===== src/rtl/rx_data_lane.sv =====
// D-PHY monitor receive data lane: decodes the LP-11/01/00 HS entry, hunts for
// the 0xB8 sync byte and deserialises the LSB-first HS payload into bytes.
module rx_data_lane #(
    parameter int THS_SETTLE  = 3,   // must be >= 2
    parameter int THS_TIMEOUT = 64
) (
    input  logic       clk,
    input  logic       rst,
    input  logic       DDp,
    input  logic       DDn,
    input  logic       RX_HS_CLK,
    output logic [7:0] RX_BYTE,
    output logic       RX_VALID,
    output logic       RX_ACTIVE,
    output logic       RX_SYNC_ERR,
    output logic       RX_CLK_LOSS
);

    localparam int TMR_MAX = (THS_SETTLE > THS_TIMEOUT) ? THS_SETTLE : THS_TIMEOUT;
    localparam int TMR_W   = $clog2(TMR_MAX) + 1;
    localparam logic [7:0]       SYNC_BYTE    = 8'hB8;
    // The HS_RQST cycle that sees LP-00 is the first settle cycle.
    localparam logic [TMR_W-1:0] SETTLE_LAST  = TMR_W'(THS_SETTLE - 2);
    localparam logic [TMR_W-1:0] TIMEOUT_LAST = TMR_W'(THS_TIMEOUT - 1);

    typedef enum logic [2:0] {
        WAIT_STOP, STOP, HS_RQST, HS_PREP, HS_SYNC, HS_DATA
    } state_t;

    state_t           state_q;
    logic [TMR_W-1:0] timer_q;
    logic [7:0]       shreg_q;
    logic [3:0]       bitcnt_q;
    logic [7:0]       byte_q;
    logic             valid_q;
    logic             active_q;
    logic             sync_err_q;
    logic             clk_loss_q;

    logic       lp11, lp01, lp00, lp10, hs_bit, sync_hit;
    logic [7:0] shreg_d;

    assign lp11     = DDp & DDn;
    assign lp01     = ~DDp & DDn;
    assign lp00     = ~DDp & ~DDn;
    assign lp10     = DDp & ~DDn;
    assign hs_bit   = RX_HS_CLK & (DDp ^ DDn);
    assign shreg_d  = {DDp, shreg_q[7:1]};
    assign sync_hit = hs_bit && (bitcnt_q >= 4'd7) && (shreg_d == SYNC_BYTE);

    always_ff @(posedge clk or posedge rst) begin
        if (rst) begin
            state_q    <= WAIT_STOP;
            timer_q    <= '0;
            shreg_q    <= '0;
            bitcnt_q   <= '0;
            byte_q     <= '0;
            valid_q    <= 1'b0;
            active_q   <= 1'b0;
            sync_err_q <= 1'b0;
            clk_loss_q <= 1'b0;
        end else begin
            // NOTE: strobes default low here; a later non-blocking assignment in
            // the same block wins, so each pulse lasts exactly one cycle.
            valid_q    <= 1'b0;
            active_q   <= 1'b0;
            sync_err_q <= 1'b0;
            clk_loss_q <= 1'b0;

            case (state_q)
                WAIT_STOP: if (lp11) state_q <= STOP;

                STOP: if (lp01) state_q <= HS_RQST;

                HS_RQST: begin
                    if (lp00) begin
                        state_q <= HS_PREP;
                        timer_q <= '0;
                    end else if (lp11) begin
                        state_q <= STOP;
                    end else if (lp10) begin
                        state_q <= WAIT_STOP;
                    end
                end

                HS_PREP: begin
                    if (lp11) begin
                        state_q <= STOP;
                    end else if (timer_q == SETTLE_LAST) begin
                        state_q  <= HS_SYNC;
                        timer_q  <= '0;
                        shreg_q  <= '0;
                        bitcnt_q <= '0;
                    end else begin
                        timer_q <= timer_q + 1'b1;
                    end
                end

                HS_SYNC: begin
                    if (lp11) begin
                        state_q <= STOP;
                    end else if (sync_hit) begin
                        state_q  <= HS_DATA;
                        shreg_q  <= shreg_d;
                        bitcnt_q <= '0;
                        active_q <= 1'b1;
                    end else begin
                        if (hs_bit) begin
                            shreg_q <= shreg_d;
                            if (bitcnt_q < 4'd8) bitcnt_q <= bitcnt_q + 4'd1;
                        end
                        if (timer_q == TIMEOUT_LAST) begin
                            state_q    <= WAIT_STOP;
                            sync_err_q <= 1'b1;
                        end else begin
                            timer_q <= timer_q + 1'b1;
                        end
                    end
                end

                HS_DATA: begin
                    if (lp11) begin
                        state_q <= STOP;
                    end else if (!RX_HS_CLK) begin
                        state_q    <= WAIT_STOP;
                        clk_loss_q <= 1'b1;
                    end else begin
                        active_q <= 1'b1;
                        if (hs_bit) begin
                            shreg_q <= shreg_d;
                            if (bitcnt_q == 4'd7) begin
                                byte_q   <= shreg_d;
                                valid_q  <= 1'b1;
                                bitcnt_q <= '0;
                            end else begin
                                bitcnt_q <= bitcnt_q + 4'd1;
                            end
                        end
                    end
                end

                default: state_q <= WAIT_STOP;
            endcase
        end
    end

    assign RX_BYTE     = byte_q;
    assign RX_VALID    = valid_q;
    assign RX_ACTIVE   = active_q;
    assign RX_SYNC_ERR = sync_err_q;
    assign RX_CLK_LOSS = clk_loss_q;

endmodule


===== config.mk =====
export PLATFORM = asap7
export DESIGN_NAME = rx_data_lane
export DESIGN_NICKNAME = d
export VERILOG_FILES = /design/src/rtl/rx_data_lane.sv
export SDC_FILE = /design/constraint.sdc
export NUM_CORES = 1
export LEC_CHECK = 0
export ABC_AREA = 1
export ABC_CLOCK_PERIOD_IN_PS = 240
export BUFFER_PORTS_ARGS = -buffer_cell BUFx2_ASAP7_75t_R
export CAP_MARGIN = 20
export CORE_ASPECT_RATIO = 1.25
export CORE_MARGIN = 2.5
export CORE_UTILIZATION = 61
export CORNER = BC
export DETAILED_ROUTE_END_ITERATION = 8
export PLACE_DENSITY_LB_ADDON = 0.12
export SLEW_MARGIN = 20
export SYNTH_ARGS = -nofsm -noshare
export SYNTH_HDL_FRONTEND = slang
export SYNTH_SLANG_ARGS = --single-unit

===== constraint.sdc =====
# times in ps, capacitances in fF
create_clock -name clk -period 240 [get_ports clk]
set_input_delay 36 -clock clk [delete_from_list [all_inputs] [get_ports clk]]
set_output_delay 36 -clock clk [all_outputs]
set_load 0.5 [all_outputs]

Yosys cells after proc, flatten, opt, wreduce, memory -nomap -nowiden
Index checks and enable logic that the tools add are counted.

Memories kept: 0. Register bits after elaboration: 34. Bits in latches: 0. Bits in read-only memories: 0. Output and inout bits: 12. RAM bits: 0.

Equality and inequality tests: 26. Shift-type cells: 0. $lt $le $gt $ge: 2. Multipliers: 0. Divide/modulo/power cells: 0. Bitwise operators: 9. Mux-type cells: 56. $add $sub $neg: 2. Reduce and logical (&&, ||, !) cells: 10.

Operator list (number): $mux W8 (7); $mux W7 (6); $mux W4 (10); $mux W3 (12); $pmux W8 S3 (1); $ne A2 B2 Y1 const B (11); $pmux W7 S3 (1); $pmux W3 S6 (1); $reduce_and A6 Y1 (3); $mux W1 (16); $ne A3 B3 Y1 const B (4); $pmux W4 S3 (1); $reduce_and A9 Y1 (1); $eq A8 B8 Y1 const B (1); $ne A4 B4 Y1 const B (2); $add A7 B1 Y7 const B (1); $eq A7 B1 Y1 const B (1); $eq A7 B6 Y1 const B (1); $eq A3 B2 Y1 const B (2); $eq A3 B3 Y1 const B (2); $reduce_bool A3 Y1 (2); $and A1 B1 Y1 (5); $reduce_and A5 Y1 (1); $add A4 B1 Y4 const B (1); other kinds (9) (12).

Longest topological paths before layout
Gate-level depths: netlist (run 1).

Depth in word-level cells: 7. Depth in mapped cells: 11. Depth with buffers taken out: 10.

Least setup slack after synthesis (run 1)
Ideal clock, no wire load.

Path kind: register to register. Start: reg state_q[1]. End: reg bitcnt_q[0]. Stages on the path, launching flop included: 10. Required time: 224.9 ps. Path slack: 30.0 ps. Data arrival time: 194.9 ps. Library setup time: 15.1 ps. Clock period less this slack: 210.0 ps. Cells stage by stage: DFFASRHQNx1 > INVx3 > NAND2x1 > NOR2x1 > NOR2x2 > NAND2x2 > NAND2x2 > NOR2x2 > NAND2x2 > OAI21x1.

Longest elaborated chain between the ends: 3. Elaborated cells between the ends (all ways): 14. Those cells by class: eq/ne: 11; mux: 1; reduce/logical: 2.

RTL lines: start, declared (RTL line 30) `state_t state_q;`; start signal, assigned (RTL line 53) `state_q <= WAIT_STOP;`; start signal, assigned (RTL line 71) `WAIT_STOP: if (lp11) state_q <= STOP;`; start signal, assigned (RTL line 73) `STOP: if (lp01) state_q <= HS_RQST;`; $eq A3 B3 Y1 or $eq A3 B2 Y1 (tied branches) (RTL line 70) `case (state_q)`; $ne A3 B3 Y1 (no source line) (tied with other cells); $reduce_and A9 Y1 (no source line); end signal, assigned (RTL line 110) `if (bitcnt_q < 4'd8) bitcnt_q <= bitcnt_q + 4'd1;`; end signal, assigned (RTL line 136) `bitcnt_q <= bitcnt_q + 4'd1;`; end, declared (RTL line 33) `logic [3:0] bitcnt_q;`.

Parallel ways exist; a longest one is shown, timed or not. A chain may end at the register's enable or synchronous reset.

Final worst setup path (run 1)
Start: reg state_q[2]. End: reg bitcnt_q[0].

Same word-level chain as after synthesis.

==> reports/qor.yml, run 1 <==
cts:
  numCtsBuffers: 5
  clk_transition_reported_paths_ps: 25
  clock-root-buffer: "BUFx2"
  cts_max_path_buffers: 2
  cts_sinks: 33
  postCtsSetupBuffers: 0
  ctsResizeCount: 0
  insertion_delay_ps: 39
  tritoncts: "built"
  cts-hold-fix-buffers: 0
  htreeDepth: 2
critical_path:
  path_cells: "INVx4 -> NAND2x2 -> NOR2x2 -> NOR2x2 -> NAND2x2 -> NAND2x2 -> NOR2x2 -> NAND2x2 -> OAI21x1"
  worst-setup-path-type: "reg2reg"
  startpoint_type: "register"
  cp_slowest_stage_delay_ps: 67
  worstPathRequired_ps: 266
  critical_path_peak_fanout: 8
  r2r_end: "bitcnt_q[0]"
  r2r_slack_ps: 12
  critPathSlowestCell: "DFFASRHQNx1"
  timing.rr.start: "state_q[2]"
  crit_arrival_ps: 254
  cp-startpoint: "state_q[2]"
  path_buf_inv: 1
  cp-end-kind: "register"
  cpLargestDelayFamily: "simple AND/OR/NAND/NOR gates"
  reg2reg_depth: 9
  cpMostUsedCell: "NAND2x2"
  path_depth: 9
  worstSetupEndpoint: "bitcnt_q[0]"
die:
  top_level_ports: 17
  placementRows: 31
  dieArea_um2: 164.6
  start_util_pct: 64.34
  die_h_um: 13.73
  core_um2: 57.85
  die_w_um: 11.99
hold_path:
  hold_class: "in2reg"
  worstHoldStart: "RX_HS_CLK"
power_and_ir_drop:
  ir_drop_v: 0.008129
  seqPwrFrac_pct: 26.0
  clock_power_share_pct: 15.6
  power_switching_uw: 555.0
  power_density_mw_per_mm2: 24770
  comb_power_share_pct: 58.4
  p_leak_uw: 0.02310
  switching_share_pct: 52.49
  intPower_uw: 502.3
global_route:
  top_usage_layer: "M3"
  use_m2_pct: 9.458
  track_usage_pct: 4.804
  use_m4_pct: 1.116
  grt_pass1_vias: 2356
  grt_pass1_wl_mm: 1.071
  grt_max_degree: 34
  m3_usage_pct: 11.29
  grt_overflow: 0
timing:
  setup_viol: 0
  rsz0062_at_grt: "false"
  fin_worst_skew_ps: 3.358
  fin_crit_sh_pct: 95.17
  hold_viol: 0
  timing_worst_slew_pin_value_ps: 80.06
  fin_ws_ps: 11.59
  report.final.slew_viol_count: 0
  worst_hold_slack_ps: 17.03
  period_needed_ps: 228.4
  final.setup.tns_ps: 0
  max_slew_margin_pct: 74.98
  max_freq_mhz: 4378
placed_design:
  port_buffers: 16
  dpl_cell_area_um2: 41.77
  dp_cells: 400
  dpl_worst_slack_ps: 17.42
  place.gp.congestion: 0.5441
  dpl.hpwl_um: 515.8
yosys:
  syn_inst: 287
  avgSynthCellArea_um2: 0.1297
  ys_seq_elements: 33
  ys_seq_area_share_pct: 33.61
  yosys-top-cells-area: "DFFASRHQNx1 34%, OAI21x1 9.4%, NOR2x1 9.2%"
  yosysTopAreaCellShare_pct: 33.61
  yosys.area.top_type: "DFFASRHQNx1"
  synth_cell_types: 26
  syn_area_um2: 37.22
  ys_warn_count: 1
final_layout:
  finalNetCount: 350
  nFillCells: 322
  drive_gt1_share_pct: 21.10
  areaGrowthSynthToFinish_pct: 14.69
  diodes: 0
  final_cells: 408
  multiInputGateArea_um2: 21.39
  fin_area_um2: 42.69
  register_area_um2: 12.51
outcome:
  status: "complete, no violations"
detailed_routing:
  wl_um: 634
  drtPass1Iterations: 2
  drt.antenna.violating_nets: 0
  vias: 2410
  viasPerCell: 5.907
  routedWlPerCell_um: 1.554
  drc: 0
  drt_iter0_drc: 36
run:
  cap_violations: 0
layout make-up:
cell class | count | area share [%]
tap | 62 | 4.235
clock inverter | 1 | 0.2049
timing repair buffer | 26 | 4.918
multi-input combinational | 196 | 50.10
tie | 33 | 3.381
clock buffer | 7 | 1.947
inverter | 50 | 5.908
sequential | 33 | 29.30
routing by layer:
layer  up-vias  wire length [µm]
M1         983                 -
M5           0                12
M3          85               360
M6           0                 0
M2        1328               227
M4          14                34
M7           -                 0
through the flow:
step | utilization, % | total power (µW)
after floorplan | - | 835.6
after global placement | 72.20 | 893.2
after detailed placement | 72.20 | 898.6
after CTS | 73.79 | 1060
after global routing | 73.79 | 1097
final | 73.79 | 1057
worst min path at each step:
stage                       end  depth (start not counted)  slack (ps)
finish              RX_CLK_LOSS                          3          17
global route        RX_CLK_LOSS                          3          16
CTS                 RX_CLK_LOSS                          3          16
detailed placement   shreg_q[3]                          1          46
global placement     shreg_q[3]                          1          45
floorplan           RX_CLK_LOSS                          2          42
placed cells by master (no fill, tap or decap), types with 9 or more instances in the layout:
cell         count
INVx1           42
NOR2x1          39
NAND2x1         38
DFFASRHQNx1     33
TIEHIx1         33
OAI21x1         30
BUFx2           21
AO21x1          19
NAND3x1         15
NAND2x2         12
AOI21x1         12
BUFx3            9
power by group through the flow:
stage | sequential [µW] | clock [µW] | combinational [µW]
finish | 275 | 165 | 617
global route | 279 | 174 | 645
CTS | 275 | 166 | 619
detailed placement | 281 | 0 | 618
global placement | 279 | 0 | 614
floorplan | 264 | 0 | 571
worst reg2reg max path, stage delays in order (launching register included):
cell and delay, ps:
DFFASRHQNx1 67, INVx4 16, NAND2x2 15, NOR2x2 23, NOR2x2 19, NAND2x2 14
NAND2x2 19, NOR2x2 19, NAND2x2 12, OAI21x1 12
flip-flops by register name, summed over array words and instances (netlist names):
signal / flops
RX_ACTIVE: 1
RX_BYTE: 8
RX_CLK_LOSS: 1
RX_SYNC_ERR: 1
RX_VALID: 1
bitcnt_q: 4
shreg_q: 7
state_q: 3
timer_q: 7
cell families after synthesis:
| logic type | synth area share [%] |
|---|---|
| buf+inv | 8.813 |
| compound gates | 20.45 |
| other cells | 0.1175 |
| flops | 33.61 |
| simple gates | 34.43 |
| xor+xnor | 2.585 |
Yosys cell counts (all sizes together):
| cell type | n |
|---|---|
| OA21 | 2 |
| AOI21 | 12 |
| XOR2 | 5 |
| NOR2 | 45 |
| AND4 | 1 |
| BUF | 7 |
| NAND2 | 50 |
| AO21 | 19 |
| NOR3 | 1 |
| AND3 | 5 |
| NAND3 | 15 |
| OAI21 | 30 |
| OA211 | 1 |
| INV | 50 |
| OAI22 | 5 |
| XNOR2 | 1 |
| AND2 | 4 |
| TIEHI | 1 |
| DFFASRHQN | 33 |
Power figures use the tool's default switching activity.
==> inputs of run 2 (changes only) <==
--- a/config.mk
+++ b/config.mk
@@ -15,6 +15,7 @@
 export CORNER = BC
 export DETAILED_ROUTE_END_ITERATION = 8
 export PLACE_DENSITY_LB_ADDON = 0.12
+export REMOVE_ABC_BUFFERS = 1
 export SLEW_MARGIN = 20
 export SYNTH_ARGS = -nofsm -noshare
 export SYNTH_HDL_FRONTEND = slang
==> reports/qor.yml, run 2 (synthesis results as in run 1) <==
die:
  die_w_um: 11.99
  dieArea_um2: 164.6
  die_h_um: 13.73
  top_level_ports: 17
  start_util_pct: 64.34
  core_um2: 57.85
  placementRows: 31
power_and_ir_drop:
  ir_drop_v: 0.004900
  power_density_mw_per_mm2: 24760
  comb_power_share_pct: 59.0
  p_leak_uw: 0.02316
  switching_share_pct: 52.16
  intPower_uw: 506.6
  power_switching_uw: 552.4
  seqPwrFrac_pct: 25.8
  clock_power_share_pct: 15.2
timing:
  fin_crit_sh_pct: 94.96
  timing_worst_slew_pin_value_ps: 81.17
  final.setup.tns_ps: 0
  period_needed_ps: 227.9
  report.final.slew_viol_count: 0
  setup_viol: 0
  worst_hold_slack_ps: 16.04
  rsz0062_at_grt: "false"
  fin_worst_skew_ps: 3.797
  max_slew_margin_pct: 74.63
  hold_viol: 0
  max_freq_mhz: 4388
final_layout:
  drive_gt1_share_pct: 21.33
  fin_area_um2: 42.76
  layout.cells.most_common: "INVx1"
  diodes: 0
  final_cell_mix: "42 x INVx1, 39 x NOR2x1, 38 x NAND2x1"
  areaGrowthSynthToFinish_pct: 14.88
  finalNetCount: 351
  largest_register_ffs: 8
cts:
  cts_sinks: 33
  htreeDepth: 2
  tritoncts: "built"
  insertion_delay_ps: 38
  cts-hold-fix-buffers: 0
  clk_transition_reported_paths_ps: 24
  cts_max_path_buffers: 2
  ctsResizeCount: 0
  numCtsBuffers: 5
  clock-root-buffer: "BUFx2"
  postCtsSetupBuffers: 0
critical_path:
  critical_path_peak_fanout: 8
  worst-setup-path-type: "reg2reg"
  crit_arrival_ps: 252
  r2r_slack_ps: 12
  worstPathRequired_ps: 264
  reg2reg_depth: 9
  startpoint_type: "register"
  cp-end-kind: "register"
detailed_routing:
  drtPass1Iterations: 3
  vias: 2428
  drt_iter0_drc: 79
  wl_m3_um: 358
  dr_wl_m4_um: 43
  m2_length_um: 227
  drc: 0
  wl_um: 643
  routedWlPerCell_um: 1.572
  drt.antenna.violating_nets: 0
  viasPerCell: 5.936
placed_design:
  dpl.hpwl_um: 525.8
  place.gp.congestion: 0.5404
  dpl_cell_area_um2: 41.86
  port_buffers: 16
global_route:
  grt_overflow: 0
  track_usage_pct: 4.834
  grt_pass1_vias: 2277
  grt_pass1_wl_mm: 1.069
  grt_max_degree: 34
hold_path:
  hold_depth: 3
  hold_class: "in2reg"
outcome:
  status: "complete, no violations"
run:
  cap_violations: 0
==> run 2: cell types whose count changed in the layout (fill, tap and decap cells not counted) <==
cell,delta
INVx4,-1
BUFx3,+1
BUFx2,+1
==> run 2: routing by layer <==
metal	part of all wire, %	vias to the layer above	GRT usage, %
M1	-	985	-
M2	35	1340	9.789
M3	56	87	11.11
M4	6.7	16	0.9976
M5	2.0	0	1.153
M6	0	0	0
M7	0	-	0
==> run 2: power groups by stage <==
| stage | sequential [µW] | combinational, µW | clock [µW] |
|---|---|---|---|
| after floorplan | 280 | 535 | 0 |
| after global placement | 277 | 620 | 0 |
| after detailed placement | 279 | 624 | 0 |
| after CTS | 273 | 626 | 162 |
| after global routing | 277 | 652 | 168 |
| final | 273 | 624 | 161 |
==> run 2: final timing paths <==
check | startpoint | end
worst max-delay path | state_q[2] | bitcnt_q[2]
worst min-delay path | RX_HS_CLK | RX_CLK_LOSS
worst max register to register | state_q[2] | bitcnt_q[2]
worst min register to register | shreg_q[3] | shreg_q[3]
max in group asynchronous | rst | timer_q[5]
min in group asynchronous | rst | RX_BYTE[3]
==> run 2: critical path, cell delays in order (launching register included) <==
cell	delay (ps)
DFFASRHQNx1	67
INVx4	16
NAND2x2	15
NOR2x2	22
NOR2x2	17
NAND2x2	14
NAND2x2	19
NOR2x2	18
NAND2x2	12
OAI21x1	11
==> run 2: per-stage QoR <==
stage          setup slack, ps  std cells  power, µW  util, %
3_3_place_gp             20.53        401      897.4    72.35
5_1_grt                  1.962        409       1097    73.92
6_report                 12.08        409       1059    73.92
3_5_place_dp             17.62        401      902.4    72.35
4_1_cts                  13.23        409       1062    73.92
2_1_floorplan            20.12        312      814.9        -
==> run 2: cell type report <==
| class | count | area (µm²) |
|---|---|---|
| inverters | 50 | 2.522 |
| clock buffers | 8 | 0.9040 |
| well taps | 62 | 1.808 |
| fillers | 297 | 15.09 |
| repair buffers | 27 | 2.187 |
| flip-flops and latches | 33 | 12.51 |
| multi-input cells | 196 | 21.39 |
| tie cells | 33 | 1.443 |
